==> config.mk <==
export PLATFORM = asap7
export DESIGN_NAME = data_consuming_block
export DESIGN_NICKNAME = d
export VERILOG_FILES = /design/src/rtl/data_consuming_block_pkg.sv /design/src/rtl/sync_fifo.sv /design/src/rtl/data_consuming_block.sv
export SDC_FILE = /design/constraint.sdc
export NUM_CORES = 1
export LEC_CHECK = 0
export BUFFER_PORTS_ARGS = -buffer_cell BUFx2_ASAP7_75t_R
export CORE_UTILIZATION = 54
export CORNER = TC
export DETAILED_ROUTE_END_ITERATION = 10
export GPL_TIMING_DRIVEN = 0
export PLACE_DENSITY = 0.86
export SLEW_MARGIN = 40
export SYNTH_ARGS = -nofsm -noshare
export SYNTH_HDL_FRONTEND = slang
export SYNTH_SLANG_ARGS = --single-unit
==> constraint.sdc <==
# times in ps, capacitances in fF
create_clock -name clk -period 572 [get_ports clk]
set_input_delay 57.2 -clock clk [delete_from_list [all_inputs] [get_ports clk]]
set_output_delay 57.2 -clock clk [all_outputs]
set_load 5 [all_outputs]
==> src/rtl/data_consuming_block_pkg.sv <==
// Shared definitions for the data consuming block: FSM states and the
// throttle encodings that set how often the FIFO is drained.
package data_consuming_block_pkg;

    typedef enum logic [1:0] {
        IDLE   = 2'd0,
        ACCUM  = 2'd1,
        REPORT = 2'd2
    } state_t;

    localparam logic [1:0] THR_EVERY   = 2'b00;
    localparam logic [1:0] THR_HALF    = 2'b01;
    localparam logic [1:0] THR_QUARTER = 2'b10;
    localparam logic [1:0] THR_HALT    = 2'b11;

    // Decide whether the current tick phase permits a pop for a throttle setting.
    function automatic logic pop_allowed(input logic [1:0] throttle, input logic [1:0] tick);
        logic ok;
        ok = 1'b0;
        case (throttle)
            THR_EVERY:   ok = 1'b1;
            THR_HALF:    ok = (tick[0] == 1'b0);
            THR_QUARTER: ok = (tick == 2'b00);
            default:     ok = 1'b0;
        endcase
        return ok;
    endfunction

endpackage

==> src/rtl/sync_fifo.sv <==
// Small synchronous FIFO with registered occupancy. Read data is presented
// combinationally from the read pointer, so a byte written on one edge can be
// popped no earlier than the following cycle.
module sync_fifo #(
    parameter int DEPTH = 4,
    parameter int WIDTH = 8
) (
    input  logic             clk,
    input  logic             rst,
    input  logic             push,
    input  logic             pop,
    input  logic [WIDTH-1:0] wr_data,
    output logic [WIDTH-1:0] rd_data,
    output logic             full,
    output logic             empty
);

    localparam int AW = $clog2(DEPTH);
    localparam logic [AW-1:0] PTR_ONE    = AW'(1);
    localparam logic [AW:0]   CNT_ONE    = (AW + 1)'(1);
    localparam logic [AW:0]   FULL_COUNT = (AW + 1)'(DEPTH);

    logic [WIDTH-1:0] mem [DEPTH];
    logic [AW-1:0]    wr_ptr;
    logic [AW-1:0]    rd_ptr;
    logic [AW:0]      count;
    logic             push_ok;
    logic             pop_ok;

    assign full    = (count == FULL_COUNT);
    assign empty   = (count == '0);
    assign push_ok = push && !full;
    assign pop_ok  = pop && !empty;
    assign rd_data = mem[rd_ptr];

    // Storage array needs no reset; only written on an accepted push.
    always_ff @(posedge clk) begin
        if (push_ok) begin
            mem[wr_ptr] <= wr_data;
        end
    end

    // Pointers wrap naturally because DEPTH is a power of two; occupancy is unchanged by push+pop.
    always_ff @(posedge clk or negedge rst) begin
        if (!rst) begin
            wr_ptr <= '0;
            rd_ptr <= '0;
            count  <= '0;
        end else begin
            if (push_ok) begin
                wr_ptr <= wr_ptr + PTR_ONE;
            end
            if (pop_ok) begin
                rd_ptr <= rd_ptr + PTR_ONE;
            end
            case ({push_ok, pop_ok})
                2'b10:   count <= count + CNT_ONE;
                2'b01:   count <= count - CNT_ONE;
                default: count <= count;
            endcase
        end
    end

endmodule

==> src/rtl/data_consuming_block.sv <==
// Consumes a byte stream through a small FIFO, drains it at a throttled rate
// and reports a 16-bit sum, an XOR and a running count for each frame.
module data_consuming_block
    import data_consuming_block_pkg::*;
#(
    parameter int DEPTH = 4
) (
    input  logic        clk,
    input  logic        rst,
    input  logic        valid_in,
    output logic        ready_out,
    input  logic [7:0]  data_in,
    input  logic [1:0]  throttle,
    input  logic [7:0]  frame_len,
    output logic        frame_done,
    output logic [15:0] frame_sum,
    output logic [7:0]  frame_xor,
    output logic [15:0] frame_cnt
);

    state_t      state;
    state_t      next_state;
    logic        full;
    logic        empty;
    logic [7:0]  fifo_data;
    logic        push;
    logic        pop;
    logic [1:0]  tick;
    logic [8:0]  remaining;
    logic [8:0]  len_eff;
    logic        last_byte;
    logic [15:0] acc_sum;
    logic [7:0]  acc_xor;
    logic [15:0] next_sum;
    logic [7:0]  next_xor;

    sync_fifo #(
        .DEPTH (DEPTH),
        .WIDTH (8)
    ) u_fifo (
        .clk     (clk),
        .rst     (rst),
        .push    (push),
        .pop     (pop),
        .wr_data (data_in),
        .rd_data (fifo_data),
        .full    (full),
        .empty   (empty)
    );

    assign ready_out  = !full;
    assign push       = valid_in && ready_out;
    assign pop        = !empty && (state != REPORT) && pop_allowed(throttle, tick);
    assign frame_done = (state == REPORT);

    // A frame length of zero stands for a 256-byte frame.
    assign len_eff   = (frame_len == 8'd0) ? 9'd256 : {1'b0, frame_len};
    assign last_byte = (state == IDLE) ? (len_eff == 9'd1) : (remaining == 9'd1);

    // The first byte of a frame restarts the accumulators; later bytes add into them.
    always_comb begin
        next_sum = acc_sum + {8'h00, fifo_data};
        next_xor = acc_xor ^ fifo_data;
        if (state == IDLE) begin
            next_sum = {8'h00, fifo_data};
            next_xor = fifo_data;
        end
    end

    // Free-running phase counter used by the throttle.
    always_ff @(posedge clk or negedge rst) begin
        if (!rst) begin
            tick <= 2'd0;
        end else begin
            tick <= tick + 2'd1;
        end
    end

    // FSM state register.
    always_ff @(posedge clk or negedge rst) begin
        if (!rst) begin
            state <= IDLE;
        end else begin
            state <= next_state;
        end
    end

    // Next-state logic: a frame ends on its last pop and REPORT always lasts one cycle.
    always_comb begin
        next_state = state;
        case (state)
            IDLE: begin
                if (pop) begin
                    next_state = last_byte ? REPORT : ACCUM;
                end
            end
            ACCUM: begin
                if (pop && last_byte) begin
                    next_state = REPORT;
                end
            end
            REPORT:  next_state = IDLE;
            default: next_state = IDLE;
        endcase
    end

    // Accumulators and remaining-byte count; frame_len is only sampled on the first pop.
    always_ff @(posedge clk or negedge rst) begin
        if (!rst) begin
            remaining <= 9'd0;
            acc_sum   <= 16'd0;
            acc_xor   <= 8'd0;
        end else if (pop) begin
            acc_sum <= next_sum;
            acc_xor <= next_xor;
            if (state == IDLE) begin
                remaining <= len_eff - 9'd1;
            end else begin
                remaining <= remaining - 9'd1;
            end
        end
    end

    // Results load on the final pop so they are already valid while frame_done is high, then hold.
    always_ff @(posedge clk or negedge rst) begin
        if (!rst) begin
            frame_sum <= 16'd0;
            frame_xor <= 8'd0;
            frame_cnt <= 16'd0;
        end else if (pop && last_byte) begin
            frame_sum <= next_sum;
            frame_xor <= next_xor;
            frame_cnt <= frame_cnt + 16'd1;
        end
    end

endmodule

==> asap7_excerpts/config.mk <==
# Excerpt of asap7/config.mk
# A value set with ?= is a default, which the design's own settings replace.
export DONT_USE_CELLS          = *x1p*_ASAP7* *xp*_ASAP7*
export DONT_USE_CELLS          += SDF* ICG*
export PLACE_DENSITY ?= 0.60
export MIN_ROUTING_LAYER       ?= M2
export MIN_CLK_ROUTING_LAYER   ?= M4
export MAX_ROUTING_LAYER       ?= M7
==> asap7_excerpts/tech.lef <==
# Excerpt of asap7/lef/asap7_tech_1x_201209.lef
LAYER M2
  TYPE ROUTING ;
  DIRECTION HORIZONTAL ;
  WIDTH 0.018 ;
  PITCH 0.045 0.036 ;
END M2
LAYER M3
  TYPE ROUTING ;
  DIRECTION VERTICAL ;
  PITCH 0.036 ;
  WIDTH 0.018 ;
END M3
LAYER M4
  TYPE ROUTING ;
  DIRECTION HORIZONTAL ;
  PITCH 0.048 ;
  WIDTH 0.024 ;
END M4
LAYER M5
  TYPE ROUTING ;
  DIRECTION VERTICAL ;
  PITCH 0.048 ;
  WIDTH 0.024 ;
END M5
LAYER M6
  TYPE ROUTING ;
  DIRECTION HORIZONTAL ;
  PITCH 0.064 ;
  WIDTH 0.032 ;
END M6
LAYER M7
  TYPE ROUTING ;
  DIRECTION VERTICAL ;
  PITCH 0.064 ;
  WIDTH 0.032 ;
  TYPE ROUTING ;
  DIRECTION VERTICAL ;
END M7
# Excerpt of asap7/lef/asap7sc7p5t_28_R_1x_220121a.lef
SITE asap7sc7p5t
  CLASS CORE ;
  SIZE 0.054 BY 0.270 ;
END asap7sc7p5t
==> asap7_excerpts/setRC.tcl <==
# Excerpt of asap7/setRC.tcl
# kohm/um and fF/um, for estimates until the routed wires are extracted.
set_layer_rc -layer M2 -resistance 4.62311E-02 -capacitance 1.84542E-01
set_layer_rc -layer M3 -resistance 3.63251E-02 -capacitance 1.53955E-01
set_layer_rc -layer M4 -resistance 2.03083E-02 -capacitance 1.89434E-01
set_layer_rc -layer M5 -resistance 1.93005E-02 -capacitance 1.71593E-01
set_layer_rc -layer M6 -resistance 1.18619E-02 -capacitance 1.76146E-01
set_layer_rc -layer M7 -resistance 1.25311E-02 -capacitance 1.47030E-01
set_wire_rc -signal -resistance 3.23151E-02 -capacitance 1.73323E-01
set_wire_rc -clock -resistance 5.13971E-02 -capacitance 1.44549E-01
==> asap7_excerpts/cells.lib <==
/* Parts of the Liberty data used for synthesis and timing (excerpt, values as in the source). It
   holds, for a selection of cell families, the type with the most total area after synthesis of the
   first run. It also covers part of the worst setup path after synthesis of the first run. Some of
   that path's arcs have their delay table, with only the index points near the path's slews and
   loads. Where several tables fit an arc's edges, the slowest sets its delay; tables that set no
   delay on this path are left out. The other tables are samples, cut to their first index points.
   All files have the units and conditions of the first. Other cells, attributes and tables are
   omitted. */
/* asap7/lib/NLDM/asap7sc7p5t_AO_RVT_TT_nldm_211120.lib.gz */
library (asap7sc7p5t_AO_RVT_TT_nldm_211120) {
  delay_model : table_lookup;
  capacitive_load_unit (1,ff);
  leakage_power_unit : "1pW";
  time_unit : "1ps";
  voltage_unit : "1V";
  nom_temperature : 25;
  nom_voltage : 0.7;
  operating_conditions (PVT_0P7V_25C) {
    process : 1;
    temperature : 25;
    voltage : 0.7;
  }
  power_lut_template (power_template_7x7_x1) {
    variable_1 : input_transition_time;
    variable_2 : total_output_net_capacitance;
  }
  cell (AO21x1_ASAP7_75t_R) {
    area : 0.08748;
    leakage_power () {
      value : 121.333;
    }
    pin (Y) {
      direction : output;
      function : "(A1 * A2) + (B)";
      max_capacitance : 46.08;
      internal_power () {
        related_pin : "B";
        when : "(!A1 * !A2)";
        rise_power (power_template_7x7_x1) {
          index_1 ("5, 10");
          index_2 ("0.72, 1.44, 2.88");
          values ( \
            "0.101072, 0.105126, 0.108445", \
            "0.096912, 0.100737, 0.104178" \
          );
        }
      }
    }
    pin (A1) {
      direction : input;
      capacitance : 0.556025;
    }
    pin (A2) {
      direction : input;
      capacitance : 0.57002;
    }
    pin (B) {
      direction : input;
      capacitance : 0.570737;
    }
  }
}
/* asap7/lib/NLDM/asap7sc7p5t_INVBUF_RVT_TT_nldm_220122.lib.gz */
library (asap7sc7p5t_INVBUF_RVT_TT_nldm_211120) {
  lu_table_template (delay_template_7x7_x1) {
    variable_1 : input_net_transition;
    variable_2 : total_output_net_capacitance;
  }
  cell (BUFx2_ASAP7_75t_R) {
    area : 0.0729;
    pin (Y) {
      direction : output;
      function : "A";
      max_capacitance : 92.16;
      timing () {
        related_pin : "A";
        timing_sense : positive_unate;
        timing_type : combinational;
        cell_fall (delay_template_7x7_x1) {
          index_1 ("10, 20");
          index_2 ("5.76, 11.52, 23.04");
          values ( \
            "28.4881, 38.1668, 57.0363", \
            "32.0155, 41.7962, 60.6564" \
          );
        }
      }
    }
    pin (A) {
      direction : input;
      capacitance : 0.534279;
    }
  }
  cell (INVx1_ASAP7_75t_R) {
    area : 0.04374;
    pin (Y) {
      direction : output;
      function : "!A";
      max_capacitance : 46.08;
      timing () {
        related_pin : "A";
        timing_sense : negative_unate;
        timing_type : combinational;
        cell_rise (delay_template_7x7_x1) {
          index_1 ("5, 10, 20");
          index_2 ("2.88, 5.76, 11.52");
          values ( \
            "15.5755, 26.9756, 49.6911", \
            "17.3129, 28.738, 51.4415", \
            "21.1646, 32.4575, 55.0418" \
          );
        }
      }
    }
    pin (A) {
      direction : input;
      capacitance : 0.619928;
    }
  }
}
/* asap7/lib/NLDM/asap7sc7p5t_OA_RVT_TT_nldm_211120.lib.gz */
library (asap7sc7p5t_OA_RVT_TT_nldm_211120) {
  lu_table_template (delay_template_7x7_x1) {
    variable_1 : input_net_transition;
    variable_2 : total_output_net_capacitance;
  }
  cell (OAI22x1_ASAP7_75t_R) {
    area : 0.1458;
    pin (Y) {
      direction : output;
      function : "(!A1 * !A2) + (!B1 * !B2)";
      max_capacitance : 46.08;
      timing () {
        related_pin : "B2";
        timing_sense : negative_unate;
        timing_type : combinational;
        when : "(A1 * A2 * !B1)";
        cell_rise (delay_template_7x7_x1) {
          index_1 ("10, 20");
          index_2 ("0.72, 1.44");
          values ( \
            "13.6319, 16.5151", \
            "16.9102, 19.8147" \
          );
        }
      }
    }
    pin (A1) {
      direction : input;
      capacitance : 1.07027;
    }
    pin (A2) {
      direction : input;
      capacitance : 1.2082;
    }
    pin (B1) {
      direction : input;
      capacitance : 0.978748;
    }
    pin (B2) {
      direction : input;
      capacitance : 1.12179;
    }
  }
}
/* asap7/lib/NLDM/asap7sc7p5t_SEQ_RVT_TT_nldm_220123.lib */
library (asap7sc7p5t_SEQ_RVT_TT_nldm_220123) {
  lu_table_template (delay_template_7x7) {
    variable_1 : input_net_transition;
    variable_2 : total_output_net_capacitance;
  }
  power_lut_template (passive_power_template_7x1) {
    variable_1 : input_transition_time;
  }
  cell (DFFASRHQNx1_ASAP7_75t_R) {
    area : 0.37908;
    leakage_power () {
      value : 288.555;
    }
    pin (QN) {
      direction : output;
      function : "IQN";
      max_capacitance : 46.08;
      timing () {
        related_pin : "CLK";
        timing_sense : non_unate;
        timing_type : rising_edge;
        cell_fall (delay_template_7x7) {
          index_1 ("5, 10");
          index_2 ("0.72, 1.44");
          values ( \
            "52.3163, 58.133", \
            "54.0278, 59.8579" \
          );
        }
      }
    }
    pin (CLK) {
      direction : input;
      capacitance : 0.462899;
      internal_power () {
        when : "(!D * !RESETN * !SETN * !QN)";
        rise_power (passive_power_template_7x1) {
          index_1 ("5, 10");
          values ( \
            "0.267014, 0.264108" \
          );
        }
      }
    }
    pin (D) {
      direction : input;
      capacitance : 0.561679;
    }
    pin (RESETN) {
      direction : input;
      capacitance : 0.73979;
    }
    pin (SETN) {
      direction : input;
      capacitance : 1.07945;
    }
    ff (IQN,IQNN) {
      clear : "!SETN";
      clocked_on : "CLK";
      next_state : "!D";
      preset : "!RESETN";
    }
  }
}
/* asap7/lib/NLDM/asap7sc7p5t_SIMPLE_RVT_TT_nldm_211120.lib.gz */
library (asap7sc7p5t_SIMPLE_RVT_TT_nldm_211120) {
  lu_table_template (delay_template_7x7_x1) {
    variable_1 : input_net_transition;
    variable_2 : total_output_net_capacitance;
  }
  cell (MAJx2_ASAP7_75t_R) {
    area : 0.13122;
    pin (Y) {
      direction : output;
      function : "(A * B) + (A * C) + (B * C)";
      max_capacitance : 92.16;
      timing () {
        related_pin : "C";
        timing_sense : positive_unate;
        timing_type : combinational;
        when : "(!A * B)";
        cell_fall (delay_template_7x7_x1) {
          index_1 ("10, 20");
          index_2 ("1.44, 2.88");
          values ( \
            "28.7274, 32.2831", \
            "31.6061, 35.1627" \
          );
        }
      }
    }
    pin (A) {
      direction : input;
      capacitance : 0.597618;
    }
    pin (B) {
      direction : input;
      capacitance : 1.12771;
    }
    pin (C) {
      direction : input;
      capacitance : 0.95901;
    }
  }
  cell (NOR2x1_ASAP7_75t_R) {
    area : 0.08748;
    leakage_power () {
      value : 82.0628;
    }
    pin (Y) {
      direction : output;
      function : "(!A * !B)";
      max_capacitance : 46.08;
    }
    pin (A) {
      direction : input;
      capacitance : 1.00136;
    }
    pin (B) {
      direction : input;
      capacitance : 1.01718;
    }
  }
  cell (OR3x1_ASAP7_75t_R) {
    area : 0.08748;
    pin (Y) {
      direction : output;
      function : "(A) + (B) + (C)";
      max_capacitance : 46.08;
      timing () {
        related_pin : "C";
        timing_sense : positive_unate;
        timing_type : combinational;
        cell_rise (delay_template_7x7_x1) {
          index_1 ("40, 80, 160");
          index_2 ("0.72, 1.44, 2.88, 5.76");
          values ( \
            "23.645, 26.787, 32.7036, 44.2243", \
            "29.68, 32.863, 38.6719, 50.3791", \
            "37.4762, 40.8174, 46.7366, 58.2082" \
          );
        }
      }
    }
    pin (A) {
      direction : input;
      capacitance : 0.591509;
    }
    pin (B) {
      direction : input;
      capacitance : 0.553062;
    }
    pin (C) {
      direction : input;
      capacitance : 0.553348;
    }
  }
  cell (XNOR2x2_ASAP7_75t_R) {
    area : 0.16038;
    leakage_power () {
      value : 236.537;
    }
    pin (Y) {
      direction : output;
      function : "(A * B) + (!A * !B)";
      max_capacitance : 92.16;
    }
    pin (A) {
      direction : input;
      capacitance : 0.972655;
    }
    pin (B) {
      direction : input;
      capacitance : 0.940348;
    }
  }
}
* The excerpt's cells in the synthesized netlist of the first run
** Cells by type
- DFFASRHQNx1 :: number 84, area of all instances 31.843 µm²
- AO21x1 :: number 87, area of all instances 7.611 µm²
- XNOR2x2 :: number 42, area of all instances 6.736 µm²
- NOR2x1 :: number 52, area of all instances 4.549 µm²
- INVx1 :: number 81, area of all instances 3.543 µm²
- OAI22x1 :: number 14, area of all instances 2.041 µm²
- BUFx2 :: number 27, area of all instances 1.968 µm²
- OR3x1 :: number 22, area of all instances 1.925 µm²
- MAJx2 :: number 6, area of all instances 0.787 µm²
- types not in the excerpt (32) :: number 261, area of all instances 33.534 µm²
- total :: number 676, area of all instances 94.537 µm²

* Slew, load and delay along the worst setup path after synthesis of the first run
OpenSTA, ideal clock, no wires.
** Launch
- Kind :: register -> register
- Launch clock arrival :: 0.0 ps
** Arc by arc
- DFFASRHQNx1 :: pins CLK->QN, edge in and out rise->fall, input transition 0.0 ps, load 1.20 fF, arc delay 54.5 ps, output arrival 54.5 ps
- BUFx6f :: pins A->Y, edge in and out fall->fall, input transition 25.6 ps, load 7.37 fF, arc delay 26.3 ps, output arrival 80.8 ps
- BUFx2 :: pins A->Y, edge in and out fall->fall, input transition 13.4 ps, load 5.88 fF, arc delay 29.9 ps, output arrival 110.6 ps
- OA211x2 :: pins A1->Y, edge in and out fall->fall, input transition 24.0 ps, load 1.61 fF, arc delay 36.7 ps, output arrival 147.4 ps
- OR2x2 :: pins A->Y, edge in and out fall->fall, input transition 16.2 ps, load 1.72 fF, arc delay 26.9 ps, output arrival 174.3 ps
- INVx1 :: pins A->Y, edge in and out fall->rise, input transition 12.2 ps, load 4.90 fF, arc delay 26.1 ps, output arrival 200.5 ps
- FAx1 :: pins B->CON, edge in and out rise->fall, input transition 45.2 ps, load 1.96 fF, arc delay 35.5 ps, output arrival 236.0 ps
- MAJx2 :: pins B->Y, edge in and out fall->fall, input transition 42.6 ps, load 0.96 fF, arc delay 38.7 ps, output arrival 274.7 ps
- MAJx2 :: pins C->Y, edge in and out fall->fall, input transition 11.1 ps, load 2.20 fF, arc delay 30.9 ps, output arrival 305.6 ps
- AOI211x1 :: pins A1->Y, edge in and out fall->rise, input transition 14.9 ps, load 4.01 fF, arc delay 34.8 ps, output arrival 340.4 ps
- OR3x1 :: pins C->Y, edge in and out rise->rise, input transition 59.8 ps, load 1.93 fF, arc delay 31.8 ps, output arrival 372.2 ps
- XNOR2x2 :: pins B->Y, edge in and out rise->fall, input transition 20.9 ps, load 2.09 fF, arc delay 40.0 ps, output arrival 412.2 ps
- OAI22x1 :: pins B2->Y, edge in and out fall->rise, input transition 14.6 ps, load 0.56 fF, arc delay 14.5 ps, output arrival 426.7 ps
** At the end point
- Data arrival time :: 426.7 ps
- Data required time :: 544.6 ps
- Path slack :: 117.8 ps

==> impl_metrics.csv, run 1 <==
group,metric,value,unit
worst_setup_path,cp_slowest_stage_delay,60,ps
worst_setup_path,worstPathMaxFanout,10,
clock_tree,cts_made_buffers,17,
logic_synthesis,syn_area_per_cell,0.140,um2
detailed_routing,ant_nets,0,
run,cap_violations,0,
final_layout,layout-drive-gt1-share,33.2,%
worst_setup_path,r2r_start,"u_fifo.rd_ptr[0]",
logic_synthesis,seq_area_frac_synth,43.6,%
final_layout,instances_no_fill,961,
clock_tree,worstSkewPairLatency,87,ps
worst_setup_path,startpoint_type,"flip-flop",
detailed_routing,drc,0,
logic_synthesis,synthTopCellsByCount,"AO21x1 (87), DFFASRHQNx1 (84), INVx1 (81)",
sta,setup_viol,0,
logic_synthesis,netlist-cell-type-count,41,
sta,rsz0062_at_grt,"false",
logic_synthesis,synthFlopType,"DFFASRHQNx1",
logic_synthesis,async_flop_share,72.4,%
place,place_inst,919,
run_status,status,"finished, final reports clean",
floorplan,num_io_pins,63,
clock_tree,clk_pin_slew,15,ps
detailed_routing,wl_per_cell,1.82,um
final_layout,ff_latch_area,41.2,um2
detailed_routing,vias_per_cell,6.83,
pwr,powerDensity,14400,nW/um2
final_layout,area_delta_synth_final,20.0,%
global_routing,overflow,0,
detailed_routing,dr.pass1.iters,4,
clock_tree,cts_tree,"built",
final_layout,num_antenna_cells,0,
logic_synthesis,synth_area_leaders,"DFFASRHQNx1 (34%), DFFHQNx1 (9.9%), AO21x1 (8.1%)",
global_routing,grt_usage,9.59,%
pwr,ir_drop,4.55,mV
detailed_routing,drt_iter0_markers,167,
place,dp_hpwl,1300,um
logic_synthesis,synth-seq-cells,116,
sta,tns,0,ps
worst_setup_path,reg2reg_depth,12,
floorplan,dieArea,232,um2
logic_synthesis,synth_top_cell_area_share,33.7,%
sta,tightest_slew,87.3,ps
final_layout,nFillCells,828,
detailed_routing,routed_wl,1750,um
floorplan,rows,48,
global_routing,grt_start_max_net_pins,38,
sta,fin_crit_sh,85.7,%
worst_setup_path,path_cells,"BUFx6f -> BUFx2 -> OA211x2 -> OR2x2 -> INVx1 -> FAx1 -> MAJx2 -> MAJx2 -> AOI211x1 -> OR3x1 -> XNOR2x2 -> OAI22x1",
clock_tree,root_buffer,"BUFx4",
clock_tree,htree_levels,4,
detailed_routing,route.m4.wl,212,um
worst_setup_path,cp-end-kind,"flip-flop",
worst_setup_path,worstReg2RegEnd,"acc_sum[10]",
logic_synthesis,synthCells,676,
logic_synthesis,synth_warnings,1,
floorplan,core-area,171,um2
sta,timing.final.ws_setup,81.6,ps
worst_setup_path,critPathMostFrequentCell,"MAJx2",
worst_setup_path,slowest_stage,"DFFASRHQNx1",
logic_synthesis,synth_top_area_cell,"DFFASRHQNx1",
sta,hold_violations,0,
sta,max_clock_freq,2.04,GHz
final_layout,multi_input_area,46.6,um2
floorplan,die_height,15.2,um
detailed_routing,via_count,6560,
place,place_ws,90.2,ps
global_routing,first_global_vias,6057,
worst_setup_path,worst-setup-path-type,"reg2reg",
sta,slew_headroom,72.7,%
min_path,min_path_type,"in2async",
detailed_routing,m3_length,886,um
detailed_routing,wl_m2,612,um
logic_synthesis,yosysMostFrequentCell,"AO21x1",
final_layout,nNetsFinal,874,
sta,maxSlewViolCount,0,
floorplan,die_x,15.2,um
logic_synthesis,netlist_area,94.5,um2
pwr,power_leakage,86.4,nW
worst_setup_path,cp.required,631,ps
floorplan,start_util,55.4,%
worst_setup_path,r2r_slack,82,ps
clock_tree,cts.sinks,116,
global_routing,grt_first_pass_wirelength,2860,um
clock_tree,postCtsSetupBuffers,0,
sta,fin_skew,9.27,ps
clock_tree,cts_max_path_buffers,2,
worst_setup_path,crit_arrival,549,ps
place,port-buffer-count,62,
sta,layout_min_cycle_time,490,ps
place,gp_congestion,0.553,
[worst max-delay path by stage]
stage / slack (ps) / endpoint / start / cells after the start
finish: 82 / acc_sum[10] / u_fifo.rd_ptr[0] / 12
global placement: 90 / acc_sum[10] / u_fifo.rd_ptr[0] / 12
floorplan: 118 / acc_sum[10] / u_fifo.rd_ptr[0] / 12
CTS: 89 / frame_sum[10] / u_fifo.rd_ptr[0] / 12
detailed placement: 90 / acc_sum[10] / u_fifo.rd_ptr[0] / 12
global route: 62 / acc_sum[10] / u_fifo.rd_ptr[0] / 12
[cell families after synthesis]
kind of cell             share of synthesized area (%)
AND/OR/NAND/NOR                                   19.8
adder cells (fa/ha/maj)                           1.05
other                                           0.0463
flip-flops                                        43.6
XOR/XNOR                                          7.99
buffers and inverters                             7.09
AO/OA/AOI/OAI                                     20.5
[area by class of cell]
class | instances | area share [%]
clock buffer | 26 | 5.35
multi-input combinational | 441 | 41.1
sequential | 116 | 36.3
buffer | 36 | 2.74
timing repair buffer | 74 | 5.22
tap | 96 | 2.47
inverter | 82 | 3.17
tie | 84 | 3.24
clock inverter | 6 | 0.450
[power breakdown]
part / internal, mW / leakage, nW / switching (mW) / total, mW
clock: 0.229 / 9.85 / 0.106 / 0.336
sequential: 0.375 / 21.6 / 0.0848 / 0.460
combinational: 0.428 / 55.0 / 0.414 / 0.842
total: 1.03 / 86.4 / 0.605 / 1.64
[worst max-delay path: cells and delay by family, from the launching register on]
kind / cells / cell delay [ps]
AO/OA/AOI/OAI: 3 / 96
flip-flops: 1 / 60
buffers and inverters: 3 / 87
XOR/XNOR: 1 / 41
adder cells (fa/ha/maj): 3 / 111
AND/OR/NAND/NOR: 2 / 62
[flip-flops by register name (all words and copies together) (netlist names)]
signal         cells
u_fifo.mem        32
tick               2
u_fifo.count       3
u_fifo.rd_ptr      2
frame_xor          8
frame_cnt         16
frame_sum         16
u_fifo.wr_ptr      2
acc_xor            8
remaining          9
acc_sum           16
state              2
[stage by stage]
step                      util, %  instance area, um2  hold WS (ps)  power [mW]
final                        66.4                 113          8.22        1.64
after global routing         66.4                 113          5.23        1.69
after CTS                    66.4                 113          8.73        1.64
after detailed placement     62.2                 106          54.7        1.30
after global placement       61.8                 105          54.2        1.29
after floorplan                 -                98.2          36.0        1.19
[placed cells by master, fill, tap and decap left out, drive strengths merged]
cell type / n
AND2: 29
AND3: 21
AND4: 7
AND5: 4
AO21: 87
AO22: 2
AO221: 2
AO31: 1
AO32: 2
AOI21: 5
AOI211: 1
AOI22: 5
BUF: 136
DFFASRHQN: 84
DFFHQN: 32
FA: 1
INV: 88
MAJ: 6
NAND2: 36
NAND3: 3
NOR2: 52
NOR3: 3
OA21: 30
OA211: 16
OA33: 1
OAI21: 18
OAI22: 14
OR2: 14
OR3: 22
OR4: 10
OR5: 2
TIEHI: 84
XNOR2: 43
XOR2: 4
[routing by layer]
layer	up-vias	global-route usage [%]	share of wire, %
M1	2525	-	-
M2	3560	21.0	35
M3	423	20.0	51
M4	50	3.40	12
M5	2	2.39	2.1
M6	0	0	0
M7	-	0	0
[timing repair]
item | 4_1_cts | 5_1_grt
resized for setup | 0 | 0
endpoints found under the hold margin | 37 | 0
endpoints found under the setup margin | 0 | 0
hold buffers | 10 | 0
Power figures use the tool's default switching activity.
==> run 2, diff against run 1 <==
- CELL_PAD_IN_SITES_DETAIL_PLACEMENT: default -> 1
- CELL_PAD_IN_SITES_GLOBAL_PLACEMENT: default -> 2
- CORE_UTILIZATION: 54 -> 42
- CTS_BUF_LIST: default -> BUFx4_ASAP7_75t_R BUFx8_ASAP7_75t_R
- PLACE_DENSITY: 0.86 -> 0.95
==> run 2 against run 1 <==
Effect of this change: hold slack lost 2.9 ps; non-clock buffer count shrank 2; combinational power is essentially flat; die area grew 25%; critical path type unchanged; critical endpoint unchanged; largest power group unchanged.
==> impl_metrics.csv, run 2 (same netlist as run 1, synthesis figures left out) <==
group,metric,value,unit
run_status,status,"finished, final reports clean",
worst_setup_path,reg2reg_depth,12,
pwr,ir_drop,4.07,mV
place,port-buffer-count,62,
run,cap_violations,0,
sta,slew_headroom,72.0,%
global_routing,overflow,0,
sta,tns,0,ps
sta,hold_violations,0,
detailed_routing,ant_nets,0,
global_routing,first_global_vias,6274,
sta,maxSlewViolCount,0,
clock_tree,clk_pin_slew,17,ps
worst_setup_path,worstReg2RegEnd,"acc_sum[10]",
clock_tree,root_buffer,"BUFx4",
worst_setup_path,slowest_stage,"DFFASRHQNx1",
floorplan,die_x,17.0,um
clock_tree,cts.sinks,116,
clock_tree,htree_levels,4,
detailed_routing,wl_m2,774,um
worst_setup_path,worstPathMaxFanout,10,
clock_tree,cts_tree,"built",
final_layout,multi_input_area,46.6,um2
sta,fin_crit_sh,85.8,%
min_path,min_path_type,"in2reg",
min_path,hold_depth,2,
worst_setup_path,worst-path-buf-inv,3,
clock_tree,cts_made_buffers,17,
floorplan,rows,55,
worst_setup_path,worst-setup-path-type,"reg2reg",
worst_setup_path,critPathMostFrequentCell,"MAJx2",
detailed_routing,route.m4.wl,126,um
pwr,powerDensity,13700,nW/um2
final_layout,regMostFlops,"u_fifo.mem",
place,dp_hpwl,1440,um
floorplan,start_util,42.6,%
floorplan,core-area,222,um2
worst_setup_path,critical-path-top-delay-family,"adder cells",
place,gp_congestion,0.545,
final_layout,layout-drive-gt1-share,33.0,%
sta,tightest_slew,89.5,ps
detailed_routing,via_count,6532,
detailed_routing,routed_wl,1900,um
final_layout,layout_commonest_cell,"BUFx2",
worst_setup_path,cp_slowest_stage_delay,62,ps
detailed_routing,drc,0,
pwr,power_leakage,82.0,nW
worst_setup_path,r2r_start,"u_fifo.rd_ptr[0]",
final_layout,nNetsFinal,872,
final_layout,area_delta_synth_final,17.8,%
sta,setup_viol,0,
worst_setup_path,cp.required,627,ps
final_layout,largest_register_ffs,32,
min_path,min_from,"data_in[2]",
detailed_routing,wl_per_cell,1.95,um
detailed_routing,dr.pass1.iters,3,
floorplan,num_io_pins,63,
final_layout,ff_latch_area,41.2,um2
detailed_routing,m3_length,965,um
final_layout,layout_common_cells,"BUFx2 (96), AO21x1 (87), DFFASRHQNx1 (84), TIEHIx1 (84), INVx1 (81)",
worst_setup_path,r2r_slack,81,ps
sta,layout_min_cycle_time,491,ps
worst_setup_path,startpoint_type,"flip-flop",
global_routing,grt_first_pass_wirelength,3060,um
global_routing,grt_start_max_net_pins,34,
worst_setup_path,crit_arrival,545,ps
final_layout,nFillCells,1499,
sta,max_clock_freq,2.04,GHz
detailed_routing,vias_per_cell,6.71,
final_layout,num_antenna_cells,0,
clock_tree,post_cts_resized,0,
floorplan,die_height,17.0,um
clock_tree,cts_max_path_buffers,2,
pwr,power.total,1.52,mW
min_path,min_to,"u_fifo.mem[2][2]",
clock_tree,worstSkewPairLatency,79,ps
floorplan,dieArea,289,um2
sta,rsz0062_at_grt,"false",
detailed_routing,drt_iter0_markers,119,
worst_setup_path,cp-end-kind,"flip-flop",
sta,fin_skew,5.48,ps
worst_setup_path,path_cells,"BUFx6f -> BUFx2 -> OA211x2 -> OR2x2 -> INVx1 -> FAx1 -> MAJx2 -> MAJx2 -> AOI211x1 -> OR3x1 -> XNOR2x2 -> OAI22x1",
global_routing,grt_usage,8.30,%
==> run 2: cell count changes in the layout (fill, tap and decap cells not counted), sizes merged <==
cell and change:
INV +9, BUF -11
==> run 2: timing repair <==
action                                 CTS  global route
hold buffers                             1             7
setup endpoints to repair                0             0
endpoints found under the hold margin   26            14
setup buffers                            0             0
==> run 2: worst max-delay path by stage <==
| stage | slack (ps) | depth (start not counted) | from | end |
|---|---|---|---|---|
| 2_1_floorplan | 118 | 12 | u_fifo.rd_ptr[0] | acc_sum[10] |
| 3_3_place_gp | 86 | 12 | u_fifo.rd_ptr[0] | acc_sum[10] |
| 3_5_place_dp | 84 | 12 | u_fifo.rd_ptr[0] | acc_sum[10] |
| 4_1_cts | 79 | 12 | u_fifo.rd_ptr[0] | acc_sum[10] |
| 5_1_grt | 62 | 12 | u_fifo.rd_ptr[0] | acc_sum[10] |
| 6_report | 81 | 12 | u_fifo.rd_ptr[0] | acc_sum[10] |
==> run 2: where the power goes <==
| part | internal, mW | switching (mW) |
|---|---|---|
| combinational | 0.428 | 0.414 |
| clock | 0.110 | 0.110 |
| sequential | 0.375 | 0.0845 |
| total | 0.913 | 0.609 |
==> run 2: per-layer routing <==
layer / part of all wire (%) / track usage (%) / vias to the layer above
M1: - / - / 2522
M2: 41 / 19.1 / 3717
M3: 51 / 17.1 / 254
M4: 6.6 / 2.43 / 39
M5: 1.8 / 1.94 / 0
M6: 0 / 0 / 0
M7: 0 / 0 / -
==> run 2: metrics by stage <==
step | cells | hold WS (ps) | cell area [um2] | setup slack [ps] | utilization (%)
2_1_floorplan | 759 | 36.0 | 98.2 | 118 | -
3_3_place_gp | 931 | 54.5 | 106 | 85.9 | 47.7
3_5_place_dp | 933 | 56.0 | 107 | 84.1 | 48.0
4_1_cts | 966 | 0.904 | 111 | 79.4 | 49.9
5_1_grt | 973 | 0.536 | 111 | 62.3 | 50.2
6_report | 973 | 5.33 | 111 | 81.1 | 50.2
==> run 2: final cells by class <==
class / instances / share of cell area (%)
plain buffers: 36 / 2.79
clock inverters: 15 / 1.22
flip-flops and latches: 116 / 37.0
clock buffers: 17 / 2.60
tie cells: 84 / 3.30
inverters: 82 / 3.23
repair buffers: 72 / 5.18
multi-input cells: 441 / 41.8
well taps: 110 / 2.88
==> run 3, diff against run 2 <==
- ABC_AREA: default -> 1
- CORE_UTILIZATION: 42 -> 41
- PLACE_DENSITY: 0.95 -> 0.94
==> run 3 against run 2 <==
Effect of this change: hold slack better by 0.50 ps; sequential power is 0.9% higher; die area is 12% higher; routed wire length is 9.1% higher; power is 15% higher; final cell count is 14% higher; synthesized cell count is 20% higher; global-route usage is 0.080 points lower; clock-buffer cell count is 2 higher; clock power is 5% higher; critical path type unchanged.
==> impl_metrics.csv, run 3 <==
group,metric,value,unit
pwr,power_leakage,89.3,nW
pwr,ir_drop,4.65,mV
detailed_routing,ant_nets,0,
final_layout,nNetsFinal,1004,
logic_synthesis,synthCells,809,
final_layout,layout-drive-gt1-share,24.0,%
logic_synthesis,synth_top_cell_area_share,30.5,%
logic_synthesis,netlist-cell-type-count,41,
final_layout,nFillCells,1724,
global_routing,grt_usage,8.22,%
sta,max_clock_freq,2.20,GHz
global_routing,grt_start_max_net_pins,35,
logic_synthesis,syn_area_per_cell,0.129,um2
final_layout,largest_register_ffs,32,
global_routing,overflow,0,
logic_synthesis,synth_top_area_cell,"DFFASRHQNx1",
logic_synthesis,netlist_area,104,um2
worst_setup_path,worst-path-buf-inv,6,
logic_synthesis,synth_comb_area_leader,"simple AND/OR/NAND/NOR gates",
clock_tree,cts.sinks,116,
worst_setup_path,r2r_slack,117,ps
final_layout,layout_commonest_cell,"INVx1",
final_layout,regMostFlops,"u_fifo.mem",
global_routing,first_global_vias,6939,
worst_setup_path,worstReg2RegEnd,"acc_sum[13]",
clock_tree,clk_pin_slew,18,ps
clock_tree,worstSkewPairLatency,79,ps
global_routing,grt_first_pass_wirelength,3420,um
sta,rsz0062_at_grt,"false",
logic_synthesis,synthAdderAreaFrac,0.321,%
detailed_routing,wl_per_cell,1.87,um
floorplan,num_io_pins,63,
logic_synthesis,synth_warnings,1,
pwr,power.total,1.75,mW
sta,slew_headroom,71.9,%
logic_synthesis,synthTopCellsByCount,"INVx1 (134), NOR2x1 (129), DFFASRHQNx1 (84)",
clock_tree,post_cts_resized,0,
place,dp_hpwl,1650,um
sta,tightest_slew,89.8,ps
floorplan,start_util,41.9,%
worst_setup_path,cp.required,630,ps
worst_setup_path,reg2reg_depth,17,
worst_setup_path,cp-end-kind,"flip-flop",
detailed_routing,via_count,7017,
run_status,status,"finished, final reports clean",
sta,fin_crit_sh,79.5,%
final_layout,ff_latch_area,41.2,um2
detailed_routing,dr.pass1.iters,2,
logic_synthesis,synth_area_leaders,"DFFASRHQNx1 (30%), NOR2x1 (11%), DFFHQNx1 (8.9%)",
logic_synthesis,async_flop_share,72.4,%
worst_setup_path,cp_slowest_stage_delay,68,ps
final_layout,area_delta_synth_final,16.6,%
sta,hold_violations,0,
min_path,hold_depth,2,
detailed_routing,drc,0,
detailed_routing,routed_wl,2080,um
pwr,powerDensity,14400,nW/um2
logic_synthesis,synth_compound_area_share,20.3,%
worst_setup_path,critical-path-top-delay-family,"buffers and inverters",
sta,layout_min_cycle_time,455,ps
min_path,min_path_type,"in2reg",
floorplan,rows,58,
floorplan,die_height,18.0,um
worst_setup_path,worstPathMaxFanout,10,
place,gp_congestion,0.549,
clock_tree,root_buffer,"BUFx4",
worst_setup_path,startpoint_type,"flip-flop",
final_layout,layout_common_cells,"INVx1 (134), NOR2x1 (129), BUFx2 (91)",
final_layout,multi_input_area,54.0,um2
sta,setup_viol,0,
floorplan,die_x,18.0,um
clock_tree,cts_max_path_buffers,2,
logic_synthesis,yosys.area_share.simple,25.1,%
sta,maxSlewViolCount,0,
logic_synthesis,seq_area_frac_synth,39.4,%
worst_setup_path,path_cells,"BUFx12f -> INVx6 -> BUFx12f -> NAND2x1 -> AOI21x1 -> INVx1 -> NAND2x1 -> INVx1 -> FAx1 -> NAND3x1 -> AOI21x1 -> INVx1 -> NOR2x1 -> OAI21x1 -> OAI21x1 -> NAND2x1 -> AOI21x1",
clock_tree,cts_tree,"built",
floorplan,dieArea,323,um2
sta,tns,0,ps
logic_synthesis,synth_xor_area_share,6.00,%
worst_setup_path,r2r_start,"u_fifo.rd_ptr[1]",
clock_tree,htree_levels,4,
logic_synthesis,yosysMostFrequentCell,"INVx1",
floorplan,core-area,249,um2
sta,fin_skew,5.39,ps
worst_setup_path,crit_arrival,512,ps
min_path,min_to,"u_fifo.mem[2][4]",
place,port-buffer-count,62,
worst_setup_path,slowest_stage,"DFFASRHQNx1",
min_path,min_from,"data_in[4]",
logic_synthesis,synthFlopType,"DFFASRHQNx1",
detailed_routing,drt_iter0_markers,83,
final_layout,num_antenna_cells,0,
run,cap_violations,0,
clock_tree,postCtsSetupBuffers,0,
detailed_routing,vias_per_cell,6.32,
worst_setup_path,worst-setup-path-type,"reg2reg",
logic_synthesis,synth-seq-cells,116,
clock_tree,cts_made_buffers,17,
[run 3: cell families after synthesis]
group	Yosys count
compound gates	200
xor+xnor	39
fa+ha+maj	2
buf+inv	168
flops	116
other cells	1
simple gates	283
[run 3: worst max-delay path by stage]
| stage | from | endpoint | depth (start not counted) |
|---|---|---|---|
| final | u_fifo.rd_ptr[1] | acc_sum[13] | 17 |
| after global placement | u_fifo.rd_ptr[1] | acc_sum[13] | 17 |
| after detailed placement | u_fifo.rd_ptr[1] | acc_sum[13] | 17 |
| after CTS | u_fifo.rd_ptr[1] | acc_sum[13] | 17 |
| after floorplan | u_fifo.rd_ptr[1] | acc_sum[12] | 17 |
| after global routing | u_fifo.rd_ptr[1] | acc_sum[13] | 17 |
[run 3: layout make-up]
class	instances	area share (%)
Buffer	32	2.60
Clock buffer	19	2.67
Clock inverter	13	1.17
Inverter	136	4.98
Multi-Input combinational cell	524	44.3
Sequential cell	116	33.8
Tap cell	116	2.78
Tie cell	84	3.01
Timing Repair Buffer	71	4.68
[run 3: repair_timing]
item,in CTS,in global routing
setup endpoints to repair,0,0
hold buffers,2,5
endpoints found under the hold margin,25,10
[run 3: routing by layer]
layer | GRT usage [%] | up-vias | routed length, um
M1 | - | 2810 | -
M2 | 18.8 | 3935 | 846
M3 | 17.3 | 230 | 1060
M4 | 2.17 | 42 | 129
M5 | 1.76 | 0 | 37
M6 | 0 | 0 | 0
M7 | 0 | - | 0
[run 3: through the flow]
stage | instances | worst slack, ps | utilization (%) | hold slack [ps] | cell area, um2
2_1_floorplan | 892 | 156 | - | 36.0 | 108
3_3_place_gp | 1070 | 115 | 46.5 | 51.6 | 116
3_5_place_dp | 1072 | 112 | 46.8 | 52.1 | 117
4_1_cts | 1106 | 115 | 48.7 | 0.403 | 122
5_1_grt | 1111 | 91.9 | 48.9 | 0.173 | 122
6_report | 1111 | 117 | 48.9 | 5.83 | 122
[run 3: where the power goes]
part | internal (mW) | switching (mW) | total [mW]
Sequential | 0.388 | 0.0746 | 0.463
Combinational | 0.431 | 0.626 | 1.06
Clock | 0.121 | 0.111 | 0.232
